===== src/rtl/ahb_apb_pkg.sv =====
// Shared types and helpers for the AHB-Lite to APB4 bridge.
package ahb_apb_pkg;

    typedef enum logic [1:0] {
        tIDLE   = 2'b00,
        tBUSY   = 2'b01,
        tNONSEQ = 2'b10,
        tSEQ    = 2'b11
    } htrans_t;

    typedef enum logic [2:0] {
        tBYTE  = 3'b000,
        tHWORD = 3'b001,
        tWORD  = 3'b010
    } hsize_t;

    typedef enum logic [2:0] {
        S_IDLE   = 3'd0,
        S_SETUP  = 3'd1,
        S_ACCESS = 3'd2,
        S_RESP   = 3'd3,
        S_ERR1   = 3'd4,
        S_ERR2   = 3'd5
    } bridge_state_t;

    // Byte lanes touched by a transfer; sizes above WORD collapse to a full word.
    function automatic logic [3:0] size2strb(input logic [2:0] hsize, input logic [1:0] addr_lsb);
        logic [3:0] strb;
        case (hsize)
            tBYTE:   strb = 4'b0001 << addr_lsb;
            tHWORD:  strb = addr_lsb[1] ? 4'b1100 : 4'b0011;
            default: strb = 4'b1111;
        endcase
        return strb;
    endfunction

endpackage


===== src/rtl/apb_timeout_cnt.sv =====
// Saturating counter of stalled ACCESS cycles; flags the cycle that reaches the limit.
module apb_timeout_cnt #(
    parameter int P_TIMEOUT = 4
) (
    input  logic aclk,
    input  logic areset,
    input  logic clear,
    input  logic enable,
    output logic expired
);

    localparam int CW = (P_TIMEOUT < 1) ? 1 : $clog2(P_TIMEOUT + 1);
    localparam logic [CW-1:0] CNT_LAST = CW'(P_TIMEOUT - 1);
    localparam logic [CW-1:0] CNT_MAX  = CW'(P_TIMEOUT);

    logic [CW-1:0] cnt_r;

    // Stall counter: cleared per transfer, saturates at the limit.
    always_ff @(posedge aclk or posedge areset) begin
        if (areset) begin
            cnt_r <= '0;
        end else if (clear) begin
            cnt_r <= '0;
        end else if (enable && (cnt_r != CNT_MAX)) begin
            cnt_r <= cnt_r + CW'(1);
        end else begin
            cnt_r <= cnt_r;
        end
    end

    // The stalled cycle that would bring the count to the limit ends the access.
    assign expired = enable && (cnt_r == CNT_LAST);

endmodule


===== src/rtl/ahb2apb_bridge.sv =====
// AHB-Lite slave to APB4 master bridge, one transfer in flight, all AHB/APB
// control outputs registered from the next-state decode.
module ahb2apb_bridge
    import ahb_apb_pkg::*;
#(
    parameter int P_AW      = 32,
    parameter int P_TIMEOUT = 0
) (
    input  logic            aclk,
    input  logic            areset,
    input  logic            ahb_hsel,
    input  logic [31:0]     ahb_haddr,
    input  logic [1:0]      ahb_htrans,
    input  logic            ahb_hwrite,
    input  logic [2:0]      ahb_hsize,
    input  logic [31:0]     ahb_hwdata,
    input  logic            ahb_hreadyin,
    output logic            ahb_hreadyout,
    output logic            ahb_hresp,
    output logic [31:0]     ahb_hrdata,
    output logic [P_AW-1:0] apb_paddr,
    output logic            apb_psel,
    output logic            apb_penable,
    output logic            apb_pwrite,
    output logic [31:0]     apb_pwdata,
    output logic [3:0]      apb_pstrb,
    input  logic [31:0]     apb_prdata,
    input  logic            apb_pready,
    input  logic            apb_pslverr
);

    bridge_state_t state_r;
    bridge_state_t state_nxt_s;
    logic          accept_s;
    logic          start_s;
    logic          stall_s;
    logic          expired_s;
    logic          rd_done_s;

    assign accept_s  = ahb_hsel && ahb_hreadyin &&
                       ((ahb_htrans == tNONSEQ) || (ahb_htrans == tSEQ));
    assign start_s   = (state_nxt_s == S_SETUP);
    assign stall_s   = (state_r == S_ACCESS) && !apb_pready;
    assign rd_done_s = (state_r == S_ACCESS) && apb_pready && !apb_pslverr && !apb_pwrite;

    generate
        if (P_TIMEOUT > 0) begin : g_timeout
            apb_timeout_cnt #(.P_TIMEOUT(P_TIMEOUT)) u_timeout_cnt (
                .aclk    (aclk),
                .areset  (areset),
                .clear   (start_s),
                .enable  (stall_s),
                .expired (expired_s)
            );
        end else begin : g_no_timeout
            assign expired_s = 1'b0;
        end
    endgenerate

    // Next-state logic; new transfers are only taken while the slave is ready.
    always_comb begin
        state_nxt_s = state_r;
        case (state_r)
            S_IDLE: begin
                if (accept_s) state_nxt_s = S_SETUP;
                else          state_nxt_s = S_IDLE;
            end
            S_SETUP: state_nxt_s = S_ACCESS;
            S_ACCESS: begin
                if (apb_pready)     state_nxt_s = apb_pslverr ? S_ERR1 : S_RESP;
                else if (expired_s) state_nxt_s = S_ERR1;
                else                state_nxt_s = S_ACCESS;
            end
            S_RESP, S_ERR2: begin
                if (accept_s) state_nxt_s = S_SETUP;
                else          state_nxt_s = S_IDLE;
            end
            S_ERR1:  state_nxt_s = S_ERR2;
            default: state_nxt_s = S_IDLE;
        endcase
    end

    // State register plus control outputs decoded from the next state.
    always_ff @(posedge aclk or posedge areset) begin
        if (areset) begin
            state_r       <= S_IDLE;
            ahb_hreadyout <= 1'b1;
            ahb_hresp     <= 1'b0;
            apb_psel      <= 1'b0;
            apb_penable   <= 1'b0;
        end else begin
            state_r       <= state_nxt_s;
            ahb_hreadyout <= (state_nxt_s == S_IDLE) || (state_nxt_s == S_RESP) ||
                             (state_nxt_s == S_ERR2);
            ahb_hresp     <= (state_nxt_s == S_ERR1) || (state_nxt_s == S_ERR2);
            apb_psel      <= (state_nxt_s == S_SETUP) || (state_nxt_s == S_ACCESS);
            apb_penable   <= (state_nxt_s == S_ACCESS);
        end
    end

    // APB address/data latched once per transfer and held through completion.
    always_ff @(posedge aclk or posedge areset) begin
        if (areset) begin
            apb_paddr  <= '0;
            apb_pwrite <= 1'b0;
            apb_pwdata <= 32'd0;
            apb_pstrb  <= 4'b0000;
        end else if (start_s) begin
            apb_paddr  <= {ahb_haddr[P_AW-1:2], 2'b00};
            apb_pwrite <= ahb_hwrite;
            apb_pwdata <= ahb_hwdata;
            apb_pstrb  <= ahb_hwrite ? size2strb(ahb_hsize, ahb_haddr[1:0]) : 4'b0000;
        end else begin
            apb_paddr  <= apb_paddr;
            apb_pwrite <= apb_pwrite;
            apb_pwdata <= apb_pwdata;
            apb_pstrb  <= apb_pstrb;
        end
    end

    // Read data only moves on a successful read; writes and errors keep it.
    always_ff @(posedge aclk or posedge areset) begin
        if (areset) begin
            ahb_hrdata <= 32'd0;
        end else if (rd_done_s) begin
            ahb_hrdata <= apb_prdata;
        end else begin
            ahb_hrdata <= ahb_hrdata;
        end
    end

endmodule


===== config.mk =====
export PLATFORM = asap7
export DESIGN_NAME = ahb2apb_bridge
export DESIGN_NICKNAME = d
export VERILOG_FILES = /design/src/rtl/ahb_apb_pkg.sv /design/src/rtl/apb_timeout_cnt.sv /design/src/rtl/ahb2apb_bridge.sv
export SDC_FILE = /design/constraint.sdc
export NUM_CORES = 1
export LEC_CHECK = 0
export BUFFER_PORTS_ARGS = -buffer_cell BUFx2_ASAP7_75t_R
export CAP_MARGIN = 20
export CORE_UTILIZATION = 47
export CORNER = BC
export DETAILED_ROUTE_END_ITERATION = 7
export PLACE_DENSITY = 0.89
export SLEW_MARGIN = 20
export SYNTH_ARGS = -nofsm -noshare
export SYNTH_HDL_FRONTEND = slang
export SYNTH_HIERARCHICAL = 1
export SYNTH_MINIMUM_KEEP_SIZE = 0
export SYNTH_SLANG_ARGS = --single-unit

===== constraint.sdc =====
# times in ps, capacitances in fF
create_clock -name aclk -period 265 [get_ports aclk]
set_input_delay 13.25 -clock aclk [delete_from_list [all_inputs] [get_ports aclk]]
set_output_delay 13.25 -clock aclk [all_outputs]
set_load 2 [all_outputs]

# [Yosys cells after proc, flatten, opt, wreduce, memory -nomap -nowiden]
# Cells that the tools add are included.
[op_classes] shift=1 eq_ne=13 muxes=7 n_reduce_logical=16
[ops] operator="$eq 3x2->1 const B" n=4
[ops] operator="$eq 3x3->1 const B" n=4
[ops] operator="$pmux 3 s4" n=1
[ops] operator="$eq 3x1->1 const B" n=3
[ops] operator="$logic_not 3->1" n=3
[ops] operator="$mux 4" n=2
[ops] operator="$pmux 4 s2" n=1
[ops] operator="$mux 3" n=2
[ops] operator="$logic_and 1x1->1" n=5
[ops] operator="$logic_or 1x1->1" n=5
[ops] operator="$eq 2x2->1 const B" n=2
[ops] operator="$shl 1x2->4 const A" n=1
[ops] operator="$reduce_or 3->1" n=1
[ops] operator="$logic_not 1->1" n=2
[ops] operator="$mux 1" n=1
[totals] output_inout_bits=105 elab_cells=47 ff_bits=106 inputBits=108

# [Logic depth before layout (Yosys ltp)]
# Gate-level depths: netlist of run 1.
[depth] ltp_word=8 mapped_depth=7 ltp_nobuf=4

# [Least setup slack after synthesis of run 1]
# Ideal clock, no wire load.
[synth_path] kind="reg2reg" from="register state_r[1]" to="register apb_paddr[10]" stages_incl_launch_ff=7 synth_period_minus_slack_ps=181.1 setup_ps=15.2 n_path_buf=2 arrival_ps=165.8 path_slack_ps=83.9 cell_sequence="DFFASRHQNx1 -> XNOR2x1 -> AND2x2 -> BUFx3 -> BUFx2 -> OA211x2 -> AOI21x1"
[synth_via] elab_chain_len=4 elab_cells_between_ends=9
[synth_rtl] element="from (decl)" line_no="ahb2apb_bridge.sv:32" text="bridge_state_t state_r;"
[synth_rtl] element="from (signal assigned)" line_no="ahb2apb_bridge.sv:92" text="state_r <= state_nxt_s;"
[synth_rtl] element="$eq 3x2->1 (tied with other cells)" line_no="ahb2apb_bridge.sv:63" text="case (state_r)"
[synth_rtl] element="$reduce_or 3->1 (no line)"
[synth_rtl] element="$pmux 3 s4 (*)" line_no="ahb2apb_bridge.sv:63"
[synth_rtl] element="$eq 3x1->1 (*)" line_no="ahb2apb_bridge.sv:42" text="assign start_s = (state_nxt_s == S_SETUP);"
[synth_rtl] element="to (signal assigned)" line_no="ahb2apb_bridge.sv:109" text="apb_paddr <= {ahb_haddr[P_AW-1:2], 2'b00};"
[synth_rtl] element="to (signal assigned)" line_no="ahb2apb_bridge.sv:114" text="apb_paddr <= apb_paddr;"
[synth_rtl] element="to (decl)" line_no="ahb2apb_bridge.sv:21" text="output logic [P_AW-1:0] apb_paddr,"
# Mark *: on every way between the ends. The rest lies on a longest branch, timed or not.
# A chain may end at the register's enable or synchronous reset.

# [Final worst setup path of run 1]
[layout_path] from="register state_r[0]" to="register ahb_hrdata[5]"
[layout_via] elab_chain_len=4
[layout_rtl] element="$eq 3x2->1" line_no="ahb2apb_bridge.sv:44" text="assign rd_done_s = (state_r == S_ACCESS) && apb_pready && !apb_pslverr && !apb_pwrite;"
[layout_rtl] element="$logic_and 1x1->1 (3 in a row)" line_no="ahb2apb_bridge.sv:44"
[layout_rtl] element="to (signal assigned)" line_no="ahb2apb_bridge.sv:126" text="ahb_hrdata <= apb_prdata;"
[layout_rtl] element="to (signal assigned)" line_no="ahb2apb_bridge.sv:128" text="ahb_hrdata <= ahb_hrdata;"
[layout_rtl] element="to (decl)" line_no="ahb2apb_bridge.sv:20" text="output logic [31:0] ahb_hrdata,"
# No other way between the ends.

==> results.txt, run 1 <==
Setup repair after global routing left no endpoint under its margin. The worst register-to-register path has a depth of 6. The data arrival at the endpoint of the critical path came out at 286 ps. Among all flip-flop cells after synthesis, the most frequent one is DFFASRHQNx1_ASAP7_75t_R. The count of mapped cells out of synthesis is 553. Max-cap violations in this run came to 0. The post-layout instance area is 116 µm². The post-synthesis sequential element count is between 100 and 150. After detailed routing, the number of remaining DRC violations is 0. Summing all placed instances gives a cell area of between 90 and 100 µm². The flow ran to the end, and the final reports show no timing, DRC or antenna violations. Across all layers, the routed design uses 7,140 vias. Counting I/O delays and the setup requirement, the final critical path takes 248 ps. The clock-pin slew reported for the worst setup and hold paths after clock tree synthesis came out at 23 ps.

The clock drives 105 sinks. TritonCTS built the clock tree. At the end of routability-driven placement, the weighted congestion stood at 0.571. The final period utilization is between 90 and 100%.

The synthesized area per cell is 0.139 µm². The maximum level of the CTS H-tree came out at 3. The pre-antenna-repair detailed-routing pass consisted of 3 iterations. The warning count from the yosys run came out at 32. The final number of max-transition violations is 0. The power density normalized to cell area is between 20,000 and 30,000 mW/mm².

Entering global routing, the biggest net connects 63 pins. The later-pin clock latency in the skew report is 50 ps. The count of filler cells inserted in the layout is between 600 and 700.

For this configuration, the core starts out at a cell density of 47.6%. The residual antenna-violating net count after detailed routing came out at 0. The timing-limited maximum frequency is 4030 MHz.

The sequential share of the synthesized area is 51.7%. Counting flops with an async set or reset pin after synthesis yields a share of 100%. For this run, the total global-route usage over all layers was measured as 11.7%. The worst supply voltage drop on vdd is 6.91 mV. The via count of the first global-routing pass is around 6,800. The total routed wirelength came out at 2.15 mm. The worst-margin pin slew is 160 ps.

The accumulated negative setup slack came out at 0 ps. The die is approximately 15 µm tall. The type of destination of the critical path is a flip-flop. Pin placement for this block handled between 200 and 250 I/O pins. The post-cts gate resize count came out at 0. The worst-case clock skew is 3.54 ps. In this run the worst hold path is classified as in -> reg. The share of layout cells above drive strength 1 is between 50 and 60%. The leading cell type in the layout, fill and taps excluded is BUFx2_ASAP7_75t_R.

The diode insertion count for antenna repair is 0. The wire length of the first global-routing pass came out at 3.23 mm. The number of buffers inserted during clock tree synthesis came out at 9. The DRC violation total after the first TritonRoute iteration came out at 219. The routed wirelength normalized by instance count came out at 1.82 µm. The required time of the critical path is 303 ps.

Clock tree synthesis selected as its root buffer the cell BUFx4_ASAP7_75t_R. In this run the worst path has a maximum fanout of 62. After synthesis, the netlist uses 25 different library cells.

The routed via count divided by cell count is slightly above 6. Detailed placement finished with a half-perimeter wire length of 1.30 mm. The post-synthesis cell area is 77.0 µm². The post-synthesis to final-layout area growth is 50.2%. Leaving out fill and tap cells, the most frequent cells in the layout are 438 x BUFx2_ASAP7_75t_R, 171 x INVx1_ASAP7_75t_R, 105 x DFFASRHQNx1_ASAP7_75t_R, 105 x TIEHIx1_ASAP7_75t_R, 66 x OA211x2_ASAP7_75t_R. The worst slew slack as a fraction of its limit came out at approximately 50%. The startpoint kind of the worst setup timing path is a flip-flop. The maximum clock path buffer count came out at 2. The leakage power total is 60.4 nW.

The initialized floorplan defines 47 standard-cell rows. The die covers around 220 µm². During placement, the flow inserted port buffers numbering 209. At the end of the flow, the number of nets in the layout was approximately 1,200. The final hold violation count is 0. From left edge to right edge, the die measures 14.8 µm.

Along the worst hold path, the cell count comes to 4. The total setup violations reported at the end of the flow came out at 0. The floorplan step defined a core boundary enclosing ~160 µm². The setup path with the least slack is of type reg -> reg. Summed over all layers, the global routing overflow is 0.
flip-flops by register name, indices dropped and copies added, names as in the netlist:
register       count
apb_pwdata        32
state_r            2
apb_penable        1
apb_paddr         30
apb_pwrite         1
apb_psel           1
ahb_hrdata        32
apb_pstrb          4
ahb_hresp          1
ahb_hreadyout      1
worst max-delay path, cell delays in order (launching register included):
cell                     delay, ps
DFFASRHQNx1_ASAP7_75t_R         62
INVx1_ASAP7_75t_R               22
OR5x2_ASAP7_75t_R               44
BUFx6f_ASAP7_75t_R              30
NAND2x1_ASAP7_75t_R             21
OA21x2_ASAP7_75t_R              18
BUFx2_ASAP7_75t_R               13
final cells by class:
type	count	area (µm²)	area share [%]
Multi-Input combinational cell	235	25.7	22.2
Inverter	173	7.61	6.58
Sequential cell	105	39.8	34.4
Tap cell	94	2.74	2.37
Tie cell	107	4.68	4.05
Clock inverter	5	0.423	0.366
Timing Repair Buffer	450	33.3	28.8
Clock buffer	11	1.39	1.20
final timing paths:
check                                     from             end  slack [ps]
worst max-delay path                state_r[0]   ahb_hrdata[5]          17
worst min-delay path                ahb_hwrite    apb_pstrb[1]           3
worst max register to register      state_r[0]   ahb_hrdata[5]          17
worst min register to register  apb_pwdata[20]  apb_pwdata[20]          39
max in group asynchronous               areset   apb_pwdata[2]         167
min in group asynchronous               areset  ahb_hrdata[17]           5
Yosys cell counts (2+ instances only):
library cell	instances	share of area [%]
INVx1_ASAP7_75t_R	172	9.8
DFFASRHQNx1_ASAP7_75t_R	105	52
OA211x2_ASAP7_75t_R	66	10
AOI21x1_ASAP7_75t_R	65	9.8
OA21x2_ASAP7_75t_R	46	6.1
NAND2x1_ASAP7_75t_R	33	3.7
BUFx2_ASAP7_75t_R	18	1.7
BUFx3_ASAP7_75t_R	11	1.2
AND2x2_ASAP7_75t_R	6	0.68
AO21x1_ASAP7_75t_R	5	0.57
BUFx4f_ASAP7_75t_R	4	0.61
AO211x2_ASAP7_75t_R	3	0.91
BUFx12f_ASAP7_75t_R	3	1.0
AND3x1_ASAP7_75t_R	2	0.23
AND4x1_ASAP7_75t_R	2	0.27
BUFx6f_ASAP7_75t_R	2	0.38
OR2x2_ASAP7_75t_R	2	0.23
layer usage:
metal / GRT usage (%) / routed length [µm] / vias to the layer above
M1: - / - / 2664
M2: 23.3 / 644 / 3740
M3: 25.7 / 1140 / 606
M4: 3.30 / 253 / 130
M5: 4.67 / 117 / 0
M6: 0 / 0 / 0
M7: 0 / 0 / -
timing repair:
item                      4_1_cts  5_1_grt
hold buffers                  192       37
setup buffers                   0        0
hold endpoints to repair      124       44
where the power goes:
part	internal (mW)	total, mW	leakage (nW)	switching [mW]
logic	0.799	1.59	46.0	0.794
clock network	0.145	0.351	1.45	0.207
registers	1.09	1.35	13.0	0.261
total	2.03	3.29	60.4	1.26
per-stage QoR:
stage	setup WS (ps)	total power [mW]	utilization (%)	hold slack, ps	std cells
2_1_floorplan	83.9	2.31	-	18.1	658
3_3_place_gp	48.8	2.73	60.1	29.7	935
3_5_place_dp	46.0	2.76	60.1	29.8	935
4_1_cts	34.0	3.25	69.8	-15.3	1143
5_1_grt	19.2	3.40	71.5	1.19	1180
6_report	16.6	3.29	71.5	2.95	1180
cell families after synthesis:
| kind of cell | count (synthesis) | share of synthesized area [%] |
|---|---|---|
| compound gates | 186 | 27.6 |
| xor+xnor | 1 | 0.227 |
| buf+inv | 211 | 14.8 |
| flops | 105 | 51.7 |
| other cells | 2 | 0.114 |
| simple gates | 48 | 5.57 |
(Power assumes the default switching activity.)
==> run 2, diff against run 1 <==
--- a/config.mk
+++ b/config.mk
@@ -5,6 +5,7 @@
 export SDC_FILE = /design/constraint.sdc
 export NUM_CORES = 1
 export LEC_CHECK = 0
+export ABC_AREA = 1
 export BUFFER_PORTS_ARGS = -buffer_cell BUFx2_ASAP7_75t_R
 export CAP_MARGIN = 20
 export CORE_UTILIZATION = 47
==> run 2 against run 1 <==
Against the previous run:
- global-route usage is 1.1 points lower
- non-clock buffer count is 72 higher
- synthesized cell count is 3.8% higher
- first-iteration DRC count is 22% lower
- routed wire length is 1.7% higher
- fmax is 9.6% higher
- utilization is 3.9 points higher
- sequential share of layout area is 2.1 points lower
- sequential cell count stayed put
- via count hardly changed
- combinational power is 11% higher
- clock skew is 0.24 ps lower
- critical path type unchanged
==> results.txt, run 2 <==
The run finished with clean final reports. Measured along the y axis, the die boundary spans 14.9 µm. Along the worst hold path, the cell count comes to 5. The maximum fanout count along the critical path is 33. The number of buffers inserted by hold repair at cts came out at 198.

Headroom to the max-slew limit came out at 50.7%. The area of the die is ~220 µm². The worst-case clock skew came out at 3.30 ps. The wire length on M4 came out at between 200 and 300 µm. The wire length of the first global-routing pass is 3.06 mm. The post-synthesis to final-layout area growth is 56.5%. The warning count from the yosys run is 32. The data arrival at the endpoint of the critical path is ~270 ps. The post-CTS setup buffer count came out at 0. The core region is 163 µm². The area occupied by multi-input gates is 26.3 µm².

The unique cell type count in the Yosys netlist came out at 18. The number of clock buffers added by TritonCTS is 9. In this run the core area contains 47 standard-cell rows. The estimated wirelength of the detail-placed design is 1.24 mm. The final RePlAce weighted congestion is 0.582. The die width came out at between 10 and 15 µm.

Global routing used 20.0% of the available M2 tracks. The total global routing track utilization is 10.6%. The leftover overflow at the end of global routing is 0. The register-to-register path setup slack is approximately 38 ps. The shortest period the worst path allows came out at roughly 230 ps. The M4 capacity usage during global routing is under 10%. The largest net degree at the start of global routing came out at 58. The clock passes through at most 2 buffers. The routed wirelength normalized by instance count is 1.71 µm. Across the whole layout, storage elements account for between 30 and 40 µm². The cell family contributing the most delay on the critical path is flip-flops. The largest total area in the synthesized netlist belongs to DFFASRHQNx1_ASAP7_75t_R. The later-pin clock latency in the skew report came out at approximately 50 ps. The total buffers and inverters traversed by the critical path is 2. The number of nets in the layout is 1,291. Setup total negative slack on the finished layout was measured at 0 ps. The count of cell instances traversed by the critical path came out at 7. The worst-margin pin slew is between 150 and 200 ps. The final number of max-transition violations is 0. By startpoint and endpoint, the worst setup path is classified as reg -> reg. The share of layout cells above drive strength 1 is 48.2%. Counting stages on the worst path, the most repeated cell is OAI21x1_ASAP7_75t_R. The count of maximum capacitance violations came out at 0. The routed via count divided by cell count is 5.58. The library cells used most frequently in the layout, excluding fill and tap cells, are 512 x BUFx2_ASAP7_75t_R, 203 x INVx1_ASAP7_75t_R, 105 x DFFASRHQNx1_ASAP7_75t_R, 105 x TIEHIx1_ASAP7_75t_R, 70 x OAI21x1_ASAP7_75t_R. The post-synthesis sequential element count is 105. The largest registers in the layout are ahb_hrdata: 32 flops, apb_pwdata: 32 flops, apb_paddr: 30 flops.

In this run the most used layer during global routing was M3. The routed via count is between 7,000 and 8,000. The count of input and output buffers came out at 209. The diode insertion count for antenna repair came out at 0.

By count the netlist is led by 204 x INVx1_ASAP7_75t_R, 105 x DFFASRHQNx1_ASAP7_75t_R, 70 x OAI21x1_ASAP7_75t_R. The worst setup path is launched from a flip-flop. The power density normalized to cell area came out at 26,700 mW/mm².

The final hold violation count was 0. The number of cells on the worst reg-to-reg path came out at 7. The most used flip-flop cell after synthesis is DFFASRHQNx1_ASAP7_75t_R.

By area the synthesized netlist is led by DFFASRHQNx1_ASAP7_75t_R 51%, INVx1_ASAP7_75t_R 11%, OAI21x1_ASAP7_75t_R 10%. The library cell used most frequently in the layout, excluding fill and tap cells, is BUFx2_ASAP7_75t_R. The worst setup path is captured at a flip-flop. TritonCTS built the clock tree. For this design, the slowest cell found on the critical path is DFFASRHQNx1_ASAP7_75t_R. For the worst setup path, the data required time is 310 ps. The synthesized area per cell is 0.137 µm². Walking the worst path, the cells encountered are INVx2 -> NOR2x1 -> OAI21x1 -> NAND2x2 -> BUFx6f -> NAND2x1 -> OAI21x1.

The remaining routing DRC violations is 0. The sequential share of the synthesized area is about half. The count of filler cells inserted in the layout is 640. Among all cell types in the netlist, the one instantiated most often is INVx1_ASAP7_75t_R.

The leakage power total is around 56 nW. The share of synthesized registers carrying an async set or reset is between 90% and 100%. In this run the number of H-tree levels came out at 3.

The via count of the first global-routing pass came out at between 6,000 and 7,000. The worst hold path class is in -> reg. The timing-limited maximum frequency is 4410 MHz. The total routed wirelength came out at 2.19 mm.

The final period utilization is 85.6%. The tree is rooted in a BUFx4_ASAP7_75t_R. For this run, the detailed router's first-pass iteration total came to 4. The worst supply voltage drop on vdd is between 7 and 8 mV.

Once detail routing completed, the nets flagged for antenna violations numbered 0. The effective utilization at floorplan is 48.2%. The overall power of the completed layout is 3.28 mW. The DRC violation total after the first TritonRoute iteration came out at approximately 170. The post-synthesis cell area came out at between 70 and 80 µm². Setup repair after global routing left no endpoint under its margin. The detailed-routed wire length on M3 came out at 1.14 mm. The total setup violations reported at the end of the flow is 0. The I/O pin count is 213. The clock-pin slew reported for the worst setup and hold paths after clock tree synthesis came out at 22 ps.

The wire length the detailed router placed on M2 is 623 µm. The largest incremental delay on the critical path came out at approximately 65 ps. Counting every sink on the clock net gives 105. Summed over its instances, the top area cell type makes up about 50% of the synthesized netlist area. The post-cts gate resize count is 0. In the synthesized netlist, the number of instances is 574. The M3 usage is 22.1%.
run 2: changes by cell type in the layout (fill, tap and decap cells not counted), moves of 8 or more:
cell	change
INVx1_ASAP7_75t_R	+32
OA21x2_ASAP7_75t_R	-46
OAI21x1_ASAP7_75t_R	+69
BUFx2_ASAP7_75t_R	+74
NOR2x1_ASAP7_75t_R	+8
NAND2x2_ASAP7_75t_R	+29
NAND2x1_ASAP7_75t_R	+11
OA211x2_ASAP7_75t_R	-66
run 2: path summary, 6_finish.rpt:
check                                 end          start
max                         apb_paddr[10]     state_r[1]
min                          apb_pstrb[1]   ahb_hsize[2]
max reg2reg                 apb_paddr[10]     state_r[1]
min reg2reg                 ahb_hrdata[5]  ahb_hrdata[5]
max in group asynchronous  ahb_hrdata[23]         areset
min in group asynchronous  ahb_hrdata[24]         areset
run 2: cells by family after synthesis:
family / Yosys count / synth area share (%)
simple gates: 89 / 12.4
other cells: 2 / 0.111
buf+inv: 235 / 15.7
flops: 105 / 50.7
compound gates: 143 / 21.1
run 2: worst reg2reg max path, stage by stage (launching register included):
cell	delay, ps
DFFASRHQNx1_ASAP7_75t_R	65
INVx2_ASAP7_75t_R	17
NOR2x1_ASAP7_75t_R	11
OAI21x1_ASAP7_75t_R	21
NAND2x2_ASAP7_75t_R	23
BUFx6f_ASAP7_75t_R	30
NAND2x1_ASAP7_75t_R	44
OAI21x1_ASAP7_75t_R	12
run 2: power breakdown:
| group | switching, mW | internal, mW |
|---|---|---|
| logic | 1.05 | 0.707 |
| clock network | 0.195 | 0.169 |
| registers | 0.114 | 1.04 |
| total | 1.36 | 1.92 |
run 2: per-stage QoR:
step           instances  hold WS, ps  util [%]  worst slack (ps)  instance area [µm²]
2_1_floorplan        679         13.9         -              90.8                 83.2
3_5_place_dp         965         26.4      60.8              52.6                 99.2
4_1_cts             1178        -27.7      70.8              46.8                  115
6_report            1281        0.974      75.4              38.3                  123
3_3_place_gp         965         26.2      60.8              52.3                 99.2
5_1_grt             1281         1.08      75.4              37.3                  123
run 2: layout make-up:
cell class / instances / area share, %
Inverter: 206 / 7.37
Clock buffer: 14 / 1.43
Tap cell: 94 / 2.23
Multi-Input combinational cell: 232 / 21.4
Timing Repair Buffer: 522 / 31.3
Tie cell: 107 / 3.81
Sequential cell: 105 / 32.4
Clock inverter: 1 / 0.0593
run 2: per-layer routing:
| metal | share of wire (%) | up-vias |
|---|---|---|
| M1 | - | 2745 |
| M2 | 28 | 3687 |
| M3 | 52 | 578 |
| M4 | 13 | 133 |
| M5 | 5.9 | 0 |
| M6 | 0 | 0 |
| M7 | 0 | - |
==> run 3, diff against run 2 <==
--- a/config.mk
+++ b/config.mk
@@ -8,10 +8,13 @@
 export ABC_AREA = 1
 export BUFFER_PORTS_ARGS = -buffer_cell BUFx2_ASAP7_75t_R
 export CAP_MARGIN = 20
-export CORE_UTILIZATION = 47
+export CELL_PAD_IN_SITES_DETAIL_PLACEMENT = 0
+export CELL_PAD_IN_SITES_GLOBAL_PLACEMENT = 1
+export CORE_UTILIZATION = 36
 export CORNER = BC
 export DETAILED_ROUTE_END_ITERATION = 7
-export PLACE_DENSITY = 0.89
+export HOLD_SLACK_MARGIN = 8.0
+export PLACE_DENSITY = 0.83
 export SLEW_MARGIN = 20
 export SYNTH_ARGS = -nofsm -noshare
 export SYNTH_HDL_FRONTEND = slang
==> run 3 against run 2 <==
Against the previous run:
- non-clock buffer count is 103 higher
- clock power is 3% lower
- final cell count is 9.2% higher
- worst hold slack better by 8.6 ps
- the run now ends with setup timing unresolved
==> results.txt, run 3 (synthesis results as in run 2) <==
The number of sinks on the clock net is 105. The leakage power total came out at 61.0 nW. The wire length of the first global-routing pass came out at 2.83 mm. The accumulated negative setup slack is -454 ps.

The post-layout instance area is 131 µm². The die width came out at 16.8 µm. In this run the worst path has a maximum fanout of a little over 90. The worst hold path class is in -> reg. Port buffering added 209 buffers. The worst setup path is launched from a flip-flop. In this run the tightest slew margin relative to its limit is 20.1%. The placement-stage worst setup slack came out at 51.9 ps.

Once detail routing completed, the nets flagged for antenna violations numbered 0. The master of the slowest instance on the critical path is DFFASRHQNx1_ASAP7_75t_R. The setup slack after layout is -31.7 ps. After the first detailed-routing iteration, the DRC count stood at 97. For this run, design rule violations remaining after detail routing come to 0. The total routed wirelength came out at 1.95 mm. The M4 capacity usage during global routing is about 3.5%. The number of placed instances, taps included, is between 900 and 1,000. In the layout the commonest cells are 614 x BUFx2_ASAP7_75t_R, 203 x INVx1_ASAP7_75t_R, 105 x DFFASRHQNx1_ASAP7_75t_R, 105 x TIEHIx1_ASAP7_75t_R, 70 x OAI21x1_ASAP7_75t_R.

The global routing usage on M2 is around 16%. The maximum level of the CTS H-tree is 3. The global routing stage identified its most utilized layer as M2. The final period utilization came out at 112%. Leaving out fill and tap cells, the most frequent cell in the layout is BUFx2_ASAP7_75t_R. In the final layout, the share of cells above drive strength 1 is 52.5%. The core region area is 215 µm². The post-synthesis to final-layout area growth is 67.2%. The routed wirelength normalized by instance count came out at 1.39 µm. The data arrival at the endpoint of the critical path is approximately 340 ps.

Routability-driven placement finished with a final weighted congestion of 0.531. Traced cell by cell, the critical path runs through BUFx3 -> AOI21x1 -> NOR2x1 -> NAND2x2 -> BUFx24 -> NAND2x2 -> OAI21x1 -> BUFx2. The final number of max-transition violations is 0.

The type of destination of the critical path is a flip-flop. The area of the die came out at 281 µm². The worst-margin pin slew came out at 256 ps. The clock-pin slew reported for the worst setup and hold paths after clock tree synthesis came out at roughly 21 ps. The number of nets in the layout is 1,394. The total placed instance area came out at 99.6 µm². The estimated wirelength of the detail-placed design came out at 1.19 mm. The via count of the first global-routing pass came out at roughly 6,300.

The height of the chip came out at 16.8 µm. The total global routing track utilization is around 7.7%. Entering global routing, the biggest net connects 93 pins.

The type of the worst setup path is reg -> reg. The floorplan row count is 54. In this run the power density over the cells is roughly 27,000 mW/mm². The flow ran to the end, but the final reports show violations. The leftover overflow at the end of global routing came out at 0. The worst path in the final design needs a cycle of 297 ps, including I/O delays and setup. The overall power of the completed layout is 3.57 mW. The worst supply voltage drop on vdd came out at ~6.3 mV. Excluding fillers, the count of instances in the completed layout stands at ~1,400. At the later pin of the worst-skew pair, clock insertion delay measures approximately 50 ps. The routed via count is 7,227.

The number of clock buffers added by TritonCTS is 9. By instance count, the cell type seen most on the critical path is NAND2x2_ASAP7_75t_R. The number of detailed-route iterations in the first pass is 4. TritonCTS built the clock tree. The effective utilization at floorplan came out at between 30 and 40%. The largest registers in the layout are ahb_hrdata: 32 flops, apb_pwdata: 32 flops, apb_paddr: 30 flops. The I/O pin count came out at approximately 210. The worst-case clock skew is 2.90 ps. Derived from the worst setup path, the maximum achievable clock frequency is 3370 MHz. The largest incremental delay on the critical path is 59 ps. The root buffer cell chosen for the clock tree is BUFx4_ASAP7_75t_R. The final hold violation count is 0. The count of maximum capacitance violations is 0. 0 antenna diodes ended up in the layout. The M3 usage is 15.0%. In the routed layout, each cell is associated on average with a via count of a little over 5. The maximum clock path buffer count is 2. The total setup violations reported at the end of the flow came out at 24. The final reports fail on setup timing. For the worst setup path, the data required time is 312 ps.
run 3: cell count changes in the layout (fill, tap and decap cells not counted), moves of 2 or more:
| cell | delta |
|---|---|
| BUFx2_ASAP7_75t_R | +102 |
| BUFx8_ASAP7_75t_R | +2 |
| NAND2x2_ASAP7_75t_R | +2 |
| NAND2x1_ASAP7_75t_R | -2 |
| BUFx12_ASAP7_75t_R | -2 |
run 3: cell type report:
class,count,area (µm²)
clock buffers,13,1.57
multi-input cells,232,26.4
flip-flops and latches,105,39.8
fillers,1106,83.6
clock inverters,3,0.262
tie cells,107,4.68
repair buffers,625,46.4
well taps,108,3.15
inverters,206,9.07
run 3: report_power, final:
part | switching [mW] | internal, mW | total (mW)
combinational | 1.10 | 0.972 | 2.08
clock | 0.200 | 0.153 | 0.353
sequential | 0.0995 | 1.04 | 1.14
run 3: stage by stage:
stage	utilization, %	hold slack, ps
after floorplan	-	13.9
after global placement	46.3	26.1
after detailed placement	46.3	26.4
after CTS	54.0	-29.6
after global routing	61.1	6.88
final	61.1	9.61
run 3: path summary, 6_finish.rpt:
path	startpoint	end	slack [ps]	cells past startpoint
min in group asynchronous	areset	apb_pwdata[21]	12	5
worst min register to register	ahb_hrdata[28]	ahb_hrdata[28]	46	3
worst min-delay path	apb_prdata[28]	ahb_hrdata[28]	10	6
worst max-delay path	state_r[1]	apb_pwdata[24]	-32	8
worst max register to register	state_r[1]	apb_pwdata[24]	-32	8
max in group asynchronous	areset	ahb_hrdata[27]	187	6
run 3: per-layer routing:
| layer | vias up | wire length (µm) |
|---|---|---|
| M4 | 110 | 202 |
| M6 | 0 | 0 |
| M7 | - | 0 |
| M1 | 2952 | - |
| M5 | 0 | 91 |
| M3 | 411 | 968 |
| M2 | 3754 | 688 |
run 3: what timing repair did:
| item | in CTS | in global routing |
|---|---|---|
| gates resized for setup | 0 | 2 |
| setup buffers | 0 | 4 |
| hold endpoints to repair | 131 | 81 |
| hold buffers | 200 | 204 |
| setup endpoints to repair | 0 | 31 |
run 3: worst max-delay path, delay by kind of cell, from the launching register on:
| family | cells | cell delay, ps |
|---|---|---|
| AND/OR/NAND/NOR | 3 | 71 |
| AO/OA/AOI/OAI | 2 | 20 |
| buffers and inverters | 3 | 66 |
| flip-flops | 1 | 59 |
